**config.mk**
```make
export PLATFORM = asap7
export DESIGN_NAME = mem_cycle_sequencer
export DESIGN_NICKNAME = d
export VERILOG_FILES = /design/src/rtl/mem_cycle_sequencer_pkg.sv /design/src/rtl/mem_cycle_sequencer_arbiter.sv /design/src/rtl/mem_cycle_sequencer.sv
export SDC_FILE = /design/constraint.sdc
export NUM_CORES = 1
export LEC_CHECK = 0
export ABC_AREA = 1
export BUFFER_PORTS_ARGS = -buffer_cell BUFx2_ASAP7_75t_R
export CORE_MARGIN = 1
export CORE_UTILIZATION = 55
export CORNER = BC
export CTS_BUF_LIST = BUFx16f_ASAP7_75t_R
export DETAILED_ROUTE_END_ITERATION = 12
export PLACE_DENSITY = 0.87
export SLEW_MARGIN = 40
export SYNTH_ARGS = -nofsm -noshare
export SYNTH_HDL_FRONTEND = slang
export SYNTH_SLANG_ARGS = --single-unit
```
**constraint.sdc**
```tcl
# times in ps, capacitances in fF
create_clock -name clk -period 260 [get_ports clk]
set_input_delay 52 -clock clk [delete_from_list [all_inputs] [get_ports clk]]
set_output_delay 52 -clock clk [all_outputs]
set_load 0.5 [all_outputs]
```
**src/rtl/mem_cycle_sequencer_pkg.sv**
```systemverilog
// Shared types and defaults for the core-memory cycle sequencer.
// Phase encoding, owner codes and default phase lengths.
package mem_seq_pkg;

   typedef enum logic [2:0] {
      IDLE    = 3'd0,
      SELECT  = 3'd1,
      READ    = 3'd2,
      SENSE   = 3'd3,
      WRITE   = 3'd4,
      RECOVER = 3'd5
   } state_t;

   localparam logic OWN_CPU = 1'b0;
   localparam logic OWN_DA  = 1'b1;

   localparam int DEF_READ_LEN   = 4;
   localparam int DEF_WRITE_LEN  = 4;
   localparam int DEF_RECOV_LEN  = 2;
   localparam int DEF_STARVE_MAX = 3;

   // Largest of three phase lengths; sizes the shared phase counter.
   function automatic int max3(input int a, input int b, input int c);
      int m;
      m = a;
      if (b > m) m = b;
      if (c > m) m = c;
      return m;
   endfunction

endpackage

```
**src/rtl/mem_cycle_sequencer_arbiter.sv**
```systemverilog
// CPU / data adapter arbitration with a starvation guard for the CPU.
// The data adapter is favoured until the CPU has waited STARVE_MAX grants.
module mem_req_arbiter
   import mem_seq_pkg::*;
#(
   parameter int STARVE_MAX = DEF_STARVE_MAX
) (
   input  logic clk,
   input  logic rst,
   input  logic cpu_req,
   input  logic da_req,
   input  logic arb_en,
   output logic winner,
   output logic valid
);

   localparam int SW = $clog2(STARVE_MAX + 1);

   logic [SW-1:0] starve_r;
   logic [SW-1:0] starve_nxt_s;
   logic          starved_s;
   logic          winner_s;

   assign starved_s = (starve_r == SW'(STARVE_MAX));
   assign winner    = winner_s;
   assign valid     = arb_en & (cpu_req | da_req);

   // Winner selection and next starvation count.
   always_comb begin
      winner_s     = OWN_CPU;
      starve_nxt_s = starve_r;
      if (cpu_req & da_req) begin
         winner_s = starved_s ? OWN_CPU : OWN_DA;
      end else if (da_req) begin
         winner_s = OWN_DA;
      end else begin
         winner_s = OWN_CPU;
      end
      if (arb_en) begin
         if (!cpu_req) begin
            starve_nxt_s = {SW{1'b0}};
         end else if (da_req && (winner_s == OWN_DA)) begin
            starve_nxt_s = starved_s ? starve_r : (starve_r + SW'(1));
         end else begin
            starve_nxt_s = {SW{1'b0}};
         end
      end else begin
         starve_nxt_s = starve_r;
      end
   end

   // Starvation counter register.
   always_ff @(posedge clk or posedge rst) begin
      if (rst) begin
         starve_r <= {SW{1'b0}};
      end else begin
         starve_r <= starve_nxt_s;
      end
   end

endmodule

```
**src/rtl/mem_cycle_sequencer.sv**
```systemverilog
// One core-memory cycle at a time: select, destructive read, sense, write/restore,
// recovery; drives the module-select and drive strobes. Outputs are registered.
module mem_cycle_sequencer
   import mem_seq_pkg::*;
#(
   parameter int READ_LEN   = DEF_READ_LEN,
   parameter int WRITE_LEN  = DEF_WRITE_LEN,
   parameter int RECOV_LEN  = DEF_RECOV_LEN,
   parameter int STARVE_MAX = DEF_STARVE_MAX
) (
   input  logic clk,
   input  logic reset,
   input  logic cpu_req,
   input  logic cpu_wr,
   input  logic cpu_sel_b,
   input  logic da_req,
   input  logic da_wr,
   input  logic da_sel_b,
   input  logic duplex,
   input  logic cmp_err,
   input  logic err_clr,
   output logic cpu_gnt,
   output logic da_gnt,
   output logic owner,
   output logic mao,
   output logic mbo,
   output logic rd,
   output logic strobe,
   output logic inhbs,
   output logic wdata_en,
   output logic busy,
   output logic done,
   output logic err
);

   localparam int PW = $clog2(max3(READ_LEN, WRITE_LEN, RECOV_LEN) + 1);

   state_t        state_r, state_nxt_s;
   logic [PW-1:0] cnt_r, cnt_nxt_s;
   logic          own_r, own_nxt_s;
   logic          wr_r, wr_nxt_s;
   logic          selb_r, selb_nxt_s;
   logic          dup_r, dup_nxt_s;
   logic          err_r;
   logic          arb_en_s, arb_valid_s, arb_winner_s;
   logic          cnt_zero_s;

   logic cpu_gnt_r, da_gnt_r, owner_r, mao_r, mbo_r, rd_r, strobe_r;
   logic inhbs_r, wdata_en_r, busy_r, done_r;
   logic cpu_gnt_d, da_gnt_d, owner_d, mao_d, mbo_d, rd_d, strobe_d;
   logic inhbs_d, wdata_en_d, busy_d, done_d, sel_d;

   assign cnt_zero_s = (cnt_r == {PW{1'b0}});
   assign arb_en_s   = (state_r == IDLE) | ((state_r == RECOVER) & cnt_zero_s);

   mem_req_arbiter #(
      .STARVE_MAX(STARVE_MAX)
   ) u_arb (
      .clk    (clk),
      .rst    (reset),
      .cpu_req(cpu_req),
      .da_req (da_req),
      .arb_en (arb_en_s),
      .winner (arb_winner_s),
      .valid  (arb_valid_s)
   );

   // Phase sequencing; the winner's attributes are captured on entry to SELECT.
   always_comb begin
      state_nxt_s = state_r;
      cnt_nxt_s   = cnt_r;
      own_nxt_s   = own_r;
      wr_nxt_s    = wr_r;
      selb_nxt_s  = selb_r;
      dup_nxt_s   = dup_r;
      case (state_r)
         IDLE, RECOVER: begin
            if ((state_r == RECOVER) && !cnt_zero_s) begin
               cnt_nxt_s = cnt_r - PW'(1);
            end else if (arb_valid_s) begin
               state_nxt_s = SELECT;
               own_nxt_s   = arb_winner_s;
               wr_nxt_s    = (arb_winner_s == OWN_DA) ? da_wr : cpu_wr;
               selb_nxt_s  = (arb_winner_s == OWN_DA) ? da_sel_b : cpu_sel_b;
               dup_nxt_s   = duplex;
            end else begin
               state_nxt_s = IDLE;
            end
         end
         SELECT: begin
            state_nxt_s = READ;
            cnt_nxt_s   = PW'(READ_LEN - 1);
         end
         READ: begin
            if (cnt_zero_s) begin
               state_nxt_s = SENSE;
            end else begin
               cnt_nxt_s = cnt_r - PW'(1);
            end
         end
         SENSE: begin
            state_nxt_s = WRITE;
            cnt_nxt_s   = PW'(WRITE_LEN - 1);
         end
         WRITE: begin
            if (cnt_zero_s) begin
               state_nxt_s = RECOVER;
               cnt_nxt_s   = PW'(RECOV_LEN - 1);
            end else begin
               cnt_nxt_s = cnt_r - PW'(1);
            end
         end
         default: begin
            state_nxt_s = IDLE;
            cnt_nxt_s   = {PW{1'b0}};
         end
      endcase
   end

   // Output decode from the next state so the registered strobes line up with the phase.
   always_comb begin
      sel_d      = (state_nxt_s == SELECT) | (state_nxt_s == READ) |
                   (state_nxt_s == SENSE)  | (state_nxt_s == WRITE);
      busy_d     = (state_nxt_s != IDLE);
      cpu_gnt_d  = (state_nxt_s == SELECT) & (own_nxt_s == OWN_CPU);
      da_gnt_d   = (state_nxt_s == SELECT) & (own_nxt_s == OWN_DA);
      owner_d    = busy_d & own_nxt_s;
      mao_d      = sel_d & (dup_nxt_s | ~selb_nxt_s);
      mbo_d      = sel_d & (dup_nxt_s | selb_nxt_s);
      rd_d       = (state_nxt_s == READ);
      strobe_d   = (state_nxt_s == SENSE);
      inhbs_d    = (state_nxt_s == WRITE);
      wdata_en_d = (state_nxt_s == WRITE) & wr_nxt_s;
      done_d     = (state_nxt_s == RECOVER) & (cnt_nxt_s == {PW{1'b0}});
   end

   // Sequencer state, captured cycle attributes and registered outputs.
   always_ff @(posedge clk or posedge reset) begin
      if (reset) begin
         state_r    <= IDLE;
         cnt_r      <= {PW{1'b0}};
         own_r      <= OWN_CPU;
         wr_r       <= 1'b0;
         selb_r     <= 1'b0;
         dup_r      <= 1'b0;
         cpu_gnt_r  <= 1'b0;
         da_gnt_r   <= 1'b0;
         owner_r    <= 1'b0;
         mao_r      <= 1'b0;
         mbo_r      <= 1'b0;
         rd_r       <= 1'b0;
         strobe_r   <= 1'b0;
         inhbs_r    <= 1'b0;
         wdata_en_r <= 1'b0;
         busy_r     <= 1'b0;
         done_r     <= 1'b0;
      end else begin
         state_r    <= state_nxt_s;
         cnt_r      <= cnt_nxt_s;
         own_r      <= own_nxt_s;
         wr_r       <= wr_nxt_s;
         selb_r     <= selb_nxt_s;
         dup_r      <= dup_nxt_s;
         cpu_gnt_r  <= cpu_gnt_d;
         da_gnt_r   <= da_gnt_d;
         owner_r    <= owner_d;
         mao_r      <= mao_d;
         mbo_r      <= mbo_d;
         rd_r       <= rd_d;
         strobe_r   <= strobe_d;
         inhbs_r    <= inhbs_d;
         wdata_en_r <= wdata_en_d;
         busy_r     <= busy_d;
         done_r     <= done_d;
      end
   end

   // Sticky duplex miscompare; a set in the same clock as a clear wins.
   always_ff @(posedge clk or posedge reset) begin
      if (reset) begin
         err_r <= 1'b0;
      end else if ((state_r == SENSE) && dup_r && cmp_err) begin
         err_r <= 1'b1;
      end else if (err_clr) begin
         err_r <= 1'b0;
      end else begin
         err_r <= err_r;
      end
   end

   assign cpu_gnt  = cpu_gnt_r;
   assign da_gnt   = da_gnt_r;
   assign owner    = owner_r;
   assign mao      = mao_r;
   assign mbo      = mbo_r;
   assign rd       = rd_r;
   assign strobe   = strobe_r;
   assign inhbs    = inhbs_r;
   assign wdata_en = wdata_en_r;
   assign busy     = busy_r;
   assign done     = done_r;
   assign err      = err_r;

endmodule

```
**asap7_excerpts/config.mk**
```make
# Excerpt of asap7/config.mk
# The design's config.mk overrides what is set with ?=.
export DONT_USE_CELLS          = *x1p*_ASAP7* *xp*_ASAP7*
export DONT_USE_CELLS          += SDF* ICG*
export IO_PLACER_H             ?= M4
export IO_PLACER_V             ?= M5
export MIN_ROUTING_LAYER       ?= M2
export MIN_CLK_ROUTING_LAYER   ?= M4
export MAX_ROUTING_LAYER       ?= M7
```
**asap7_excerpts/tech.lef**
```lef
# Excerpt of asap7/lef/asap7_tech_1x_201209.lef
LAYER M2
  TYPE ROUTING ;
  DIRECTION HORIZONTAL ;
  WIDTH 0.018 ;
  PITCH 0.045 0.036 ;
END M2
LAYER M3
  TYPE ROUTING ;
  DIRECTION VERTICAL ;
  PITCH 0.036 ;
  WIDTH 0.018 ;
END M3
LAYER M4
  TYPE ROUTING ;
  DIRECTION HORIZONTAL ;
  PITCH 0.048 ;
  WIDTH 0.024 ;
END M4
LAYER M5
  TYPE ROUTING ;
  DIRECTION VERTICAL ;
  PITCH 0.048 ;
  WIDTH 0.024 ;
END M5
LAYER M6
  TYPE ROUTING ;
  DIRECTION HORIZONTAL ;
  PITCH 0.064 ;
  WIDTH 0.032 ;
END M6
LAYER M7
  TYPE ROUTING ;
  DIRECTION VERTICAL ;
  PITCH 0.064 ;
  WIDTH 0.032 ;
  TYPE ROUTING ;
  DIRECTION VERTICAL ;
END M7
# Excerpt of asap7/lef/asap7sc7p5t_28_R_1x_220121a.lef
SITE asap7sc7p5t
  CLASS CORE ;
  SIZE 0.054 BY 0.270 ;
END asap7sc7p5t
```
**asap7_excerpts/setRC.tcl**
```tcl
# Excerpt of asap7/setRC.tcl
# Resistance in kohm and capacitance in fF, per um of wire. Final timing uses extracted values instead.
set_layer_rc -layer M2 -resistance 4.62311E-02 -capacitance 1.84542E-01
set_layer_rc -layer M3 -resistance 3.63251E-02 -capacitance 1.53955E-01
set_layer_rc -layer M4 -resistance 2.03083E-02 -capacitance 1.89434E-01
set_layer_rc -layer M5 -resistance 1.93005E-02 -capacitance 1.71593E-01
set_layer_rc -layer M6 -resistance 1.18619E-02 -capacitance 1.76146E-01
set_layer_rc -layer M7 -resistance 1.25311E-02 -capacitance 1.47030E-01
set_wire_rc -signal -resistance 3.23151E-02 -capacitance 1.73323E-01
set_wire_rc -clock -resistance 5.13971E-02 -capacitance 1.44549E-01
```
**asap7_excerpts/cells.lib**
```liberty
/* Excerpt of the cell library that the flow read, with its values unchanged. Cells: for some kinds
   of gate, the type with the most instances after synthesis (run 1). Some cells of the worst setup
   path after layout (run 1) are included. Delay tables are given for some arcs of that path, cut to
   the rows and columns near its slews and loads. Units and nominal conditions, the same in each
   file, are given once. Other cells, attributes and tables are omitted. */
/* asap7/lib/NLDM/asap7sc7p5t_AO_RVT_FF_nldm_211120.lib.gz */
library (asap7sc7p5t_AO_RVT_FF_nldm_211120) {
  delay_model : table_lookup;
  capacitive_load_unit (1,ff);
  leakage_power_unit : "1pW";
  time_unit : "1ps";
  voltage_unit : "1V";
  nom_temperature : 0;
  nom_voltage : 0.77;
  operating_conditions (PVT_0P77V_0C) {
    process : 1;
    temperature : 0;
    voltage : 0.77;
  }
  lu_table_template (delay_template_7x7_x1) {
    variable_1 : input_net_transition;
    variable_2 : total_output_net_capacitance;
  }
  cell (AOI21x1_ASAP7_75t_R) {
    area : 0.11664;
    pin (Y) {
      direction : output;
      function : "(!A1 * !B) + (!A2 * !B)";
      timing () {
        related_pin : "A2";
        timing_sense : negative_unate;
        timing_type : combinational;
        cell_rise (delay_template_7x7_x1) {
          index_1 ("10, 20");
          index_2 ("1.44, 2.88, 5.76");
          values ( \
            "10.6628, 14.3608, 21.6687", \
            "12.7651, 16.7629, 24.143" \
          );
        }
      }
    }
    pin (A1) {
      direction : input;
      capacitance : 1.23979;
    }
    pin (A2) {
      direction : input;
      capacitance : 1.08977;
    }
    pin (B) {
      direction : input;
      capacitance : 1.24162;
    }
  }
}
/* asap7/lib/NLDM/asap7sc7p5t_INVBUF_RVT_FF_nldm_220122.lib.gz */
library (asap7sc7p5t_INVBUF_RVT_FF_nldm_211120) {
  lu_table_template (delay_template_7x7_x1) {
    variable_1 : input_net_transition;
    variable_2 : total_output_net_capacitance;
  }
  cell (INVx1_ASAP7_75t_R) {
    area : 0.04374;
    leakage_power () {
      value : 32.6162;
    }
    pin (Y) {
      direction : output;
      function : "!A";
      timing () {
        related_pin : "A";
        timing_sense : negative_unate;
        timing_type : combinational;
        cell_rise (delay_template_7x7_x1) {
          index_1 ("10, 20, 40");
          index_2 ("0.72, 1.44");
          values ( \
            "6.61307, 8.77241", \
            "8.68634, 11.5546", \
            "11.5826, 15.3862" \
          );
        }
      }
    }
    pin (A) {
      direction : input;
      capacitance : 0.683716;
    }
  }
}
/* asap7/lib/NLDM/asap7sc7p5t_SIMPLE_RVT_FF_nldm_211120.lib.gz */
library (asap7sc7p5t_SIMPLE_RVT_FF_nldm_250407) {
  lu_table_template (delay_template_7x7) {
    variable_1 : input_net_transition;
    variable_2 : total_output_net_capacitance;
  }
  cell (NAND2x1_ASAP7_75t_R) {
    area : 0.08748;
    cell_leakage_power : 73.0228;
    leakage_power () {
      value : 73.0228;
    }
    pin (Y) {
      direction : output;
      function : "(!A) + (!B)";
    }
    pin (A) {
      direction : input;
      capacitance : 1.07898;
    }
    pin (B) {
      direction : input;
      capacitance : 1.08055;
    }
  }
  cell (NAND2x2_ASAP7_75t_R) {
    area : 0.1458;
    pin (Y) {
      direction : output;
      function : "(!A) + (!B)";
      timing () {
        related_pin : "A";
        timing_sense : negative_unate;
        timing_type : combinational;
        cell_fall (delay_template_7x7) {
          index_1 ("20, 40, 80");
          index_2 ("5.76, 11.52, 23.04");
          values ( \
            "12.9205, 19.0294, 30.757", \
            "15.4334, 22.4071, 34.7201", \
            "18.6241, 27.1977, 41.3642" \
          );
        }
      }
    }
    pin (A) {
      direction : input;
      capacitance : 2.09909;
    }
    pin (B) {
      direction : input;
      capacitance : 2.22176;
    }
  }
  cell (NOR2x1_ASAP7_75t_R) {
    area : 0.08748;
    cell_leakage_power : 45.8729;
    leakage_power () {
      value : 45.8729;
    }
    pin (Y) {
      direction : output;
      function : "(!A * !B)";
      timing () {
        related_pin : "B";
        timing_sense : negative_unate;
        timing_type : combinational;
        cell_fall (delay_template_7x7) {
          index_1 ("10, 20, 40, 80");
          index_2 ("1.44, 2.88");
          values ( \
            "9.07232, 12.5792", \
            "11.4265, 15.6103", \
            "14.5169, 20.0074", \
            "18.6409, 25.8586" \
          );
        }
      }
    }
    pin (A) {
      direction : input;
      capacitance : 1.08944;
    }
    pin (B) {
      direction : input;
      capacitance : 1.10419;
    }
  }
}
/* asap7/lib/NLDM/asap7sc7p5t_SEQ_RVT_FF_nldm_220123.lib */
library (asap7sc7p5t_SEQ_RVT_FF_nldm_220123) {
  lu_table_template (delay_template_7x7) {
    variable_1 : input_net_transition;
    variable_2 : total_output_net_capacitance;
  }
  cell (DFFASRHQNx1_ASAP7_75t_R) {
    area : 0.37908;
    leakage_power () {
      value : 190.671;
    }
    pin (QN) {
      direction : output;
      function : "IQN";
      timing () {
        related_pin : "CLK";
        timing_sense : non_unate;
        timing_type : rising_edge;
        cell_fall (delay_template_7x7) {
          index_1 ("5, 10");
          index_2 ("5.76, 11.52, 23.04");
          values ( \
            "56.3899, 71.9257, 99.6584", \
            "57.9249, 73.4601, 101.169" \
          );
        }
      }
    }
    pin (CLK) {
      direction : input;
      capacitance : 0.503152;
    }
    pin (D) {
      direction : input;
      capacitance : 0.623429;
    }
    pin (RESETN) {
      direction : input;
      capacitance : 0.802909;
    }
    pin (SETN) {
      direction : input;
      capacitance : 1.16446;
    }
    ff (IQN,IQNN) {
      clear : "!SETN";
      clocked_on : "CLK";
      next_state : "!D";
      preset : "!RESETN";
    }
  }
}
```
# Word-level counts from Yosys, hierarchy flattened

Index checks and enable logic that the tools add are counted.
W data, S select, Z words.

Add/subtract/negate cells: 2
Multipliers: 0
Divide/modulo/power cells: 0
Magnitude comparators: 0
Equality and inequality tests: 12
Shift-type cells: 0
Mux-type cells: 31
Bitwise gates (word level): 19
Reduce and logical (&&, ||, !) cells: 13

Operators by type and width:

| operator              | count |
|---|---|
| $mux W1               | 20 |
| $mux W3               | 6 |
| $pmux W3 S5           | 1 |
| $eq A3 B2 Y1 const B  | 4 |
| $eq A3 B3 Y1 const B  | 4 |
| $pmux W3 S4           | 1 |
| $and A1 B1 Y1         | 10 |
| $logic_not A3 Y1      | 3 |
| $or A1 B1 Y1          | 7 |
| $eq A3 B1 Y1 const B  | 2 |
| $mux W2               | 3 |
| $logic_and A1 B1 Y1   | 4 |
| $reduce_or A2 Y1      | 2 |
| $ne A3 B3 Y1 const B  | 1 |
| $reduce_bool A3 Y1    | 1 |
| $sub A3 B1 Y3 const B | 1 |
| $add A2 B1 Y2 const B | 1 |
| $eq A2 B2 Y1 const B  | 1 |
| $not A1 Y1            | 2 |
| $reduce_and A2 Y1     | 1 |
| $reduce_bool A2 Y1    | 1 |
| $logic_not A1 Y1      | 1 |

Flip-flop bits (word level): 24
Latch bits: 0
Bits in writable memories: 0
Bits in read-only memories: 0
Input bits: 11
Output and inout bits: 12
Word-level logic and storage cells: 96
Memories: 0

# Logic depth before layout (Yosys ltp)

Gate-level depths: netlist (run 1).

Depth in word-level cells: 12
Depth in mapped cells: 10
Mapped depth without buffers: 9

# By module

Synthesis (run 1) repeated with hierarchy kept, for this count alone.

Cell total of the unflattened synthesis: 148
Area, all modules: 21.593 µm²

Modules (own cells, without submodules):

| module              | times used | cells each | area each (µm²) | seq. area each (µm²) |
|---|---|---|---|---|
| mem_cycle_sequencer | 1          | 131        | 19.523          | 8.340 |
| mem_req_arbiter     | 1          | 17         | 2.070           | 0.758 |

# Worst setup path after synthesis (run 1)

No wires, ideal clock.

Path kind: register -> register
From: reg state_r[1]
To: reg owner_r, in the netlist owner
Setup time: 14.5 ps
Data arrival time: 189.0 ps
Data required time: 245.5 ps
Path slack: 56.4 ps
Stages on the path, launching flop included: 9
Buffers on the path: 0
Clock period less this slack: 203.6 ps
Path through: DFFASRHQNx1 > INVx4 > NOR3x2 > NAND2x2 > NAND3x2 > NAND2x2 > NOR2x2 > NAND2x2 > AND2x4

Word-level cells in the longest chain between the ends: 9
Elaborated cells on any way between the ends: 21
Classes of those cells: 5 x eq/ne; 8 x mux; 4 x bitwise; 4 x reduce/logical

RTL lines:

| element                | line                                                                            | RTL |
|---|---|---|
| from (decl)            | mem_cycle_sequencer.sv:38                                                       | `state_t state_r, state_nxt_s;` |
| from (signal assigned) | mem_cycle_sequencer.sv:158                                                      | `state_r <= state_nxt_s;` |
| $eq A3 B3 Y1           | mem_cycle_sequencer.sv:54, mem_cycle_sequencer.sv:76, mem_cycle_sequencer.sv:78 |  |
| $and A1 B1 Y1          | mem_cycle_sequencer.sv:54                                                       | `assign arb_en_s = (state_r == IDLE) \| ((state_r == RECOVER) & cnt_zero_s);` |
| $or A1 B1 Y1           | mem_cycle_sequencer.sv:54                                                       |  |
| $and A1 B1 Y1          | mem_cycle_sequencer_arbiter.sv:26                                               | `assign valid = arb_en & (cpu_req \| da_req);` |
| $mux W1                | mem_cycle_sequencer.sv:80                                                       | `end else if (arb_valid_s) begin` |
| $mux W3                | mem_cycle_sequencer.sv:78                                                       | `if ((state_r == RECOVER) && !cnt_zero_s) begin` |
| $pmux W3 S5 *          | mem_cycle_sequencer.sv:76                                                       | `case (state_r)` |
| via state_nxt_s[0]     | mem_cycle_sequencer.sv:38                                                       |  |
| $reduce_bool A3 Y1 *   | mem_cycle_sequencer.sv:124                                                      | `busy_d = (state_nxt_s != IDLE);` |
| via busy_d             | mem_cycle_sequencer.sv:51                                                       | `logic inhbs_d, wdata_en_d, busy_d, done_d, sel_d;` |
| $and A1 B1 Y1 *        | mem_cycle_sequencer.sv:127                                                      | `owner_d = busy_d & own_nxt_s;` |
| via owner_d            | mem_cycle_sequencer.sv:50                                                       | `logic cpu_gnt_d, da_gnt_d, owner_d, mao_d, mbo_d, rd_d, strobe_d;` |
| to (signal assigned)   | mem_cycle_sequencer.sv:166                                                      | `owner_r <= owner_d;` |
| to (decl)              | mem_cycle_sequencer.sv:48                                                       | `logic cpu_gnt_r, da_gnt_r, owner_r, mao_r, mbo_r, rd_r, strobe_r;` |

The timed path passes the listed nets; every way through them passes the cells marked *.
A chain may end at the register's enable or synchronous reset.

# Final worst setup path (run 1)

From: reg state_r[0]
To: reg mao_r, in the netlist mao

Word-level cells in the longest chain between the ends: 12
Elaborated cells on any way between the ends: 32
Classes of those cells: 9 x eq/ne; 11 x mux; 9 x bitwise; 3 x reduce/logical

RTL lines:

| element                                      | line                                                                            | RTL |
|---|---|---|
| $eq A3 B3 Y1                                 | mem_cycle_sequencer.sv:54, mem_cycle_sequencer.sv:76, mem_cycle_sequencer.sv:78 |  |
| $and A1 B1 Y1                                | mem_cycle_sequencer.sv:54                                                       |  |
| $or A1 B1 Y1                                 | mem_cycle_sequencer.sv:54                                                       |  |
| $and A1 B1 Y1                                | mem_cycle_sequencer_arbiter.sv:26                                               |  |
| $mux W1                                      | mem_cycle_sequencer.sv:80                                                       |  |
| $mux W3                                      | mem_cycle_sequencer.sv:78                                                       |  |
| $pmux W3 S5 *                                | mem_cycle_sequencer.sv:76                                                       |  |
| via state_nxt_s[0]                           | mem_cycle_sequencer.sv:38                                                       |  |
| $eq A3 B1 Y1 or $eq A3 B2 Y1 (tied branches) | mem_cycle_sequencer.sv:122                                                      | `sel_d = (state_nxt_s == SELECT) \| (state_nxt_s == READ) \|` |
| $or A1 B1 Y1 (2 in series)                   | mem_cycle_sequencer.sv:122                                                      |  |
| $or A1 B1 Y1 *                               | mem_cycle_sequencer.sv:123                                                      | `(state_nxt_s == SENSE) \| (state_nxt_s == WRITE);` |
| $and A1 B1 Y1 *                              | mem_cycle_sequencer.sv:128                                                      | `mao_d = sel_d & (dup_nxt_s \| ~selb_nxt_s);` |
| via mao_d                                    | mem_cycle_sequencer.sv:50                                                       |  |
| to (signal assigned)                         | mem_cycle_sequencer.sv:167                                                      | `mao_r <= mao_d;` |
| to (decl)                                    | mem_cycle_sequencer.sv:48                                                       |  |

Marked as above.

# Use of the excerpt's cells after synthesis (run 1)

Cells by type:

| library cell                  | count | area (µm²) |
|---|---|---|
| INVx1                         | 33    | 1.443 |
| DFFASRHQNx1                   | 24    | 9.098 |
| NOR2x1                        | 23    | 2.012 |
| NAND2x1                       | 15    | 1.312 |
| AOI21x1                       | 10    | 1.166 |
| NAND2x2                       | 6     | 0.875 |
| types not in the excerpt (20) | 41    | 5.161 |
| all cells                     | 152   | 21.068 |

# Cell delays on the worst setup path of the routed design (run 1)

With extracted wires. A load is pins plus wire; the timer also models wire resistance, so a delay can differ from the table's value at that load.

Path kind: register -> register
Launch clock arrival: 28.7 ps

Arcs:

| library cell | arc       | transitions  | wire delay to the input (ps) | input slew (ps) | load (fF) | cell delay (ps) |
|---|---|---|---|---|---|---|
| DFFASRHQNx1  | CLK to QN | rise to fall | 0.0                          | 8.9             | 10.64     | 69.9 |
| NAND2x1      | A to Y    | fall to rise | 1.4                          | 67.8            | 3.20      | 32.0 |
| NOR2x1       | B to Y    | rise to fall | 0.3                          | 37.0            | 2.86      | 19.2 |
| INVx1        | A to Y    | fall to rise | 0.2                          | 29.7            | 1.32      | 12.8 |
| NAND2x1      | B to Y    | rise to fall | 0.1                          | 15.4            | 1.17      | 8.2 |
| AOI21x1      | A2 to Y   | fall to rise | 0.1                          | 11.8            | 2.95      | 14.9 |
| NAND2x2      | A to Y    | rise to fall | 0.3                          | 25.7            | 7.02      | 14.8 |
| NOR2x2       | B to Y    | fall to rise | 0.5                          | 27.6            | 4.53      | 16.0 |
| NAND2x2      | B to Y    | rise to fall | 0.3                          | 21.9            | 3.41      | 11.0 |
| AOI21x1      | A1 to Y   | fall to rise | 0.2                          | 14.4            | 0.77      | 8.8 |

Data arrival time: 239.8 ps
Data required time: 275.2 ps
Path slack: 35.4 ps

==> qor.txt, run 1 <==
status - finished, final reports clean
cts bufs inserted - 3
maxcap violations - 0
clock slew at reported path FFs - 9 ps
Clock Skew - 1.44 ps
number of synthesized register bits - 24
Die X - 8.19 um
vias per inst - 5.39
Starting Density - 57.6%
Clock power frac - 17.7%
Core Box Area - 36.6 sq um
Max Freq - 4.45 GHz
# port buffers - 22
Post-Syn Area - 21.1 sq um
Pleak - 12.0 nW
Max Slew Vio Count - 0
Async SR Flop Fraction - 100%
DRT Pass-1 Iters - 2
biggest area consumer among synthesized cells - DFFASRHQNx1
setup TNS - 0 ps
Worst-Margin Slew - 152 ps
Root Driver - BUFx16f
worst-path fanout max - 7
ratio of cells with drive above 1 in the final layout - 26.4%
launch point of the worst hold path - err_clr
top flop regs - cnt_r: 3 flops, state_r: 3 flops, u_arb.starve_r: 2 flops
ANT cells - 0
Routed Wire Length - 327 um
Peak VDD IR - 10.9 mV
hold depth - 2
worst rel slew slack - 52.4%
Setup crit start - state_r[0]
RR Endpoint - mao
Seq pwr share - 29.5%
Sink Count - 24
Initial DRC Count - 4
number of setup buffers added after CTS - 0
pwr/cell area - 36100 nW/um^2
I/O pins - 23
Die H - 8.19 um
xor/xnor share of the synthesized area - 0%
critical path class - reg -> reg
Hold Violations, Final - 0
Total GRT Usage - 6.65%
Worst Setup EP - mao
unrepaired setup endpoints after global routing - no
Wirelength per Cell - 1.36 um
Worst Path Buf+Inv - 1
top cells by count, synth - INVx1 (33), DFFASRHQNx1 (24), NOR2x1 (23)
# H-tree levels - 1
Max stage delay on crit path - 70 ps
area share of fa/ha/maj cells after synthesis - 0%
via count - 1299
CP arrival - 240 ps
post-synthesis simple-gate area fraction - 32.8%
register area share after synthesis - 43.2%
R2R cell count - 9
fillers - 184
Min Hold Slack - 28.8 ps
CTS tree - built
dpl hpwl - 271 um
largest family of logic cells by synthesized area - simple AND/OR/NAND/NOR gates
Setup WS post-layout - 35.4 ps
internal power - 498 uW
Sw Share - 45.8%
R2R setup slack - 35 ps
final net count - 209
combinational power share - 52.8%
Reg2Reg Launch Point - state_r[0]
Post-Syn Instances - 152
grt ovf - 0
row count - 22
Final Core Density - 69.8%
crit-path cells - NAND2x1 > NOR2x1 > INVx1 > NAND2x1 > AOI21x1 > NAND2x2 > NOR2x2 > NAND2x2 > AOI21x1
type of origin of the critical path - register
largest net degree at the start of global routing - 25
die area - 67.1 sq um
synth unique cells - 26
post-synthesis compound-gate area fraction - 13.4%
PostCTS Resize Cnt - 0
first-pass GRT wire length - 570 um
yosys warns - 1
Clk Latency, worst-skew pair - 29 ps
Slowest cell on crit path - DFFASRHQNx1
dpl cells - 237
Avg Cell Area, Syn - 0.139 sq um
Crit. path cell count - 9
Final Non-Filler Cells - 241
CTS hold repair buffers - 0
CP required - 275 ps
Final GP Congestion - 0.474
Setup crit end kind - register
final worst path period share - 86.4%
top-area cell type share of the netlist area - 43.2%
most frequent cell after synthesis - INVx1
Final Critical Period - 225 ps
Synth area leaders - DFFASRHQNx1 (43%), NOR2x1 (9.6%), INVx1 (6.9%)
post-route ant nets - 0
drt drc - 0
Hold WC Path Type - in -> reg
vias in the first global route - 1317
commonest register cell after synthesis - DFFASRHQNx1
Place WS - 37.0 ps
critical path's top delay family - simple AND/OR/NAND/NOR gates
Max clock buf depth - 2
Final Setup Violations - 0
NetSw - 422 uW
Syn-to-layout area delta - 21.1%
==> through the flow <==
| step | area, sq um | total power, mW |
|---|---|---|
| after floorplan | 22.1 | 0.710 |
| after global placement | 24.5 | 0.750 |
| after detailed placement | 24.5 | 0.760 |
| after CTS | 25.5 | 0.923 |
| after global routing | 25.5 | 0.950 |
| final | 25.5 | 0.920 |
==> how the worst min path moves through the flow <==
stage | endpoint | slack [ps]
floorplan | u_arb.starve_r[1] | 38
global placement | u_arb.starve_r[1] | 39
detailed placement | u_arb.starve_r[1] | 40
CTS | err | 28
global route | err | 29
finish | err | 29
==> metal layers <==
layer / up-vias / wire, um / global-route usage, %
M5: 0 / 9 / 1.93
M4: 15 / 22 / 2.52
M1: 512 / - / -
M3: 61 / 188 / 15.6
M2: 711 / 107 / 12.2
M7: - / 0 / 0
M6: 0 / 0 / 0
==> cells by family (layout without fill, tap and decap cells) <==
family	Yosys count	count (layout)
buf+inv	41	63
compound gates	25	25
flops	24	24
other cells	1	24
simple gates	61	61
==> cell usage in the layout, fill, tap and decap left out, drive strengths merged <==
cell type	netlist	final
DFFASRHQN	24	24
AO21	3	3
AOI22	1	1
OA21	4	4
OR2	1	1
AND3	1	1
NAND3	6	6
AOI21	10	10
OAI22	1	1
TIEHI	1	24
INV	37	38
NAND2	21	21
AND4	1	1
NOR2	25	25
NOR3	1	1
OAI21	6	6
BUF	4	25
AND2	5	5
==> worst register-to-register path, delay by kind of cell, from the launching register on <==
kind | cells | stage delay, ps
AND/OR/NAND/NOR | 6 | 104
flip-flops | 1 | 70
AO/OA/AOI/OAI | 2 | 24
buffers and inverters | 1 | 13
==> power groups by stage <==
stage / Sequential [mW] / Combinational, mW / Clock (mW)
detailed placement: 0.274 / 0.486 / 0
floorplan: 0.248 / 0.462 / 0
finish: 0.271 / 0.486 / 0.162
global placement: 0.272 / 0.478 / 0
CTS: 0.272 / 0.488 / 0.163
global route: 0.275 / 0.509 / 0.166
==> area by class of cell <==
type	instances	area [sq um]	area share [%]
Clock buffer	3	0.962	3.77
Clock inverter	1	0.0729	0.286
Tap cell	44	1.28	5.03
Tie cell	24	1.05	4.11
Inverter	37	1.71	6.69
Sequential cell	24	9.10	35.7
Multi-Input combinational cell	86	9.74	38.2
Timing Repair Buffer	22	1.60	6.29
No activity file was read; power rests on OpenSTA's default activity.
==> run 2: changes to the inputs <==
Settings changed: PLACE_DENSITY 0.87 to 0.8.
==> run 2 against run 1 <==
Largest cell class unchanged. Register-to-register slack got worse by 2 ps. Via count fell by 2.2%. Fmax fell by 1.1%. Die area did not move. Highest routed layer unchanged. Setup slack got worse by 2.5 ps. Clock skew rose by 0.31 ps. Global-route usage barely moved. Sequential power barely moved.
==> qor.txt, run 2 (synthesis results as in run 1) <==
largest net degree at the start of global routing - 25 (unchanged)
Max Freq - 4.40 GHz (was 4.45 GHz)
CTS hold repair buffers - 0 (unchanged)
vias per inst - 5.27 (was 5.39)
CP arrival - 243 ps (was 240 ps)
setup TNS - 0 ps (unchanged)
cts bufs inserted - 3 (unchanged)
Sw Share - 45.7% (was 45.8%)
Final GP Congestion - 0.471 (was 0.474)
row count - 22 (unchanged)
Die X - 8.19 um (unchanged)
most common cell after layout, fill and taps aside - INVx1 (unchanged)
# port buffers - 22 (unchanged)
Pleak - 12.0 nW (unchanged)
Sink Count - 24 (unchanged)
Initial DRC Count - 29 (was 4)
grt ovf - 0 (unchanged)
vias in the first global route - 1269 (was 1317)
Clock power frac - 17.6% (was 17.7%)
Max clock buf depth - 2 (unchanged)
number of setup buffers added after CTS - 0 (unchanged)
first-pass GRT wire length - 563 um (was 570 um)
status - finished, final reports clean (unchanged)
final net count - 209 (unchanged)
dpl hpwl - 267 um (was 271 um)
Setup WS post-layout - 32.9 ps (was 35.4 ps)
internal power - 498 uW (about the same)
clock slew at reported path FFs - 9 ps (about the same)
die area - 67.1 sq um (unchanged)
worst rel slew slack - 53.2% (was 52.4%)
Cell Area, Placed - 24.5 sq um (unchanged)
critical path class - reg -> reg (unchanged)
Setup crit end kind - register (unchanged)
Seq pwr share - 29.5% (about the same)
Wirelength per Cell - 1.36 um (about the same)
Peak VDD IR - 10.7 mV (was 10.9 mV)
most frequent cells in the layout - INVx1 (33), DFFASRHQNx1 (24), TIEHIx1 (24), NOR2x1 (23), BUFx2 (22) (unchanged)
fin area - 25.5 sq um (unchanged)
pwr/cell area - 36000 nW/um^2 (was 36100 nW/um^2)
Core Box Area - 36.6 sq um (unchanged)
post-route ant nets - 0 (unchanged)
unrepaired setup endpoints after global routing - no (unchanged)
via count - 1270 (was 1299)
final worst path period share - 87.3% (was 86.4%)
Final Critical Period - 227 ps (was 225 ps)
Min Hold Slack - 28.4 ps (was 28.8 ps)
Max Used Layer - M5 (unchanged)
M2 wire length - 115 um (was 107 um)
Total GRT Usage - 6.69% (was 6.65%)
NetSw - 420 uW (was 422 uW)
Die H - 8.19 um (unchanged)
ANT cells - 0 (unchanged)
M4 wire len - 22 um (unchanged)
Worst-Margin Slew - 150 ps (was 152 ps)
type of origin of the critical path - register (unchanged)
I/O pins - 23 (unchanged)
drt drc - 0 (unchanged)
Root Driver - BUFx16f (unchanged)
maxcap violations - 0 (unchanged)
Routed Wire Length - 328 um (was 327 um)
Clock Skew - 1.75 ps (was 1.44 ps)
DRT Pass-1 Iters - 2 (unchanged)
Syn-to-layout area delta - 21.1% (unchanged)
worst-path fanout max - 7 (unchanged)
CP required - 276 ps (was 275 ps)
Hold WC Path Type - in -> reg (unchanged)
top flop regs - cnt_r: 3 flops, state_r: 3 flops, u_arb.starve_r: 2 flops (unchanged)
M3 Wirelength - 175 um (was 188 um)
Hold Violations, Final - 0 (unchanged)
ratio of cells with drive above 1 in the final layout - 26.4% (unchanged)
Final Setup Violations - 0 (unchanged)
Max Slew Vio Count - 0 (unchanged)
# H-tree levels - 1 (unchanged)
Place WS - 33.8 ps (was 37.0 ps)
Clk Latency, worst-skew pair - 29 ps (about the same)
Starting Density - 57.6% (unchanged)
PostCTS Resize Cnt - 0 (unchanged)
CTS tree - built (unchanged)
Pwr Total - 918 uW (was 920 uW)
combinational power share - 52.9% (was 52.8%)
==> run 2: final cells by class <==
type                            instances  area, sq um
Fill cell                             198         11.1
Multi-Input combinational cell         86         9.74
Sequential cell                        24         9.10
Inverter                               37         1.71
Timing Repair Buffer                   22         1.60
Tap cell                               44         1.28
Tie cell                               24         1.05
Clock buffer                            3        0.962
Clock inverter                          1       0.0729
==> run 2: power by group through the flow <==
stage | sequential, mW | clock (mW) | combinational [mW]
4_1_cts | 0.271 | 0.162 | 0.489
3_5_place_dp | 0.273 | 0 | 0.487
5_1_grt | 0.274 | 0.167 | 0.512
6_report | 0.271 | 0.162 | 0.486
2_1_floorplan | 0.248 | 0 | 0.462
3_3_place_gp | 0.272 | 0 | 0.479
==> run 2: path summary, 6_finish.rpt <==
path,startpoint,endpoint,slack [ps],cells past startpoint
min,err_clr,err,28,2
max,state_r[0],mao,33,9
min in group asynchronous,reset,wdata_en,61,2
max in group asynchronous,reset,strobe,177,2
max reg2reg,state_r[0],mao,33,9
min reg2reg,u_arb.starve_r[1],u_arb.starve_r[1],40,1
==> run 2: critical path: stages, from the launching register on <==
cell	delay, ps
DFFASRHQNx1	70
NAND2x1	32
NOR2x1	20
INVx1	13
NAND2x1	8
AOI21x1	15
NAND2x2	15
NOR2x2	16
NAND2x2	11
AOI21x1	9
==> run 2: layer usage <==
metal	vias to the layer above	global-route usage, %
M1	512	-
M2	688	13.3
M3	55	14.2
M4	15	2.09
M5	0	3.16
M6	0	0
M7	-	0
==> run 2: per-stage QoR <==
step           utilization (%)  std cells
5_1_grt                   69.8        241
2_1_floorplan                -        175
4_1_cts                   69.8        241
6_report                  69.8        241
3_3_place_gp              66.9        237
3_5_place_dp              66.9        237
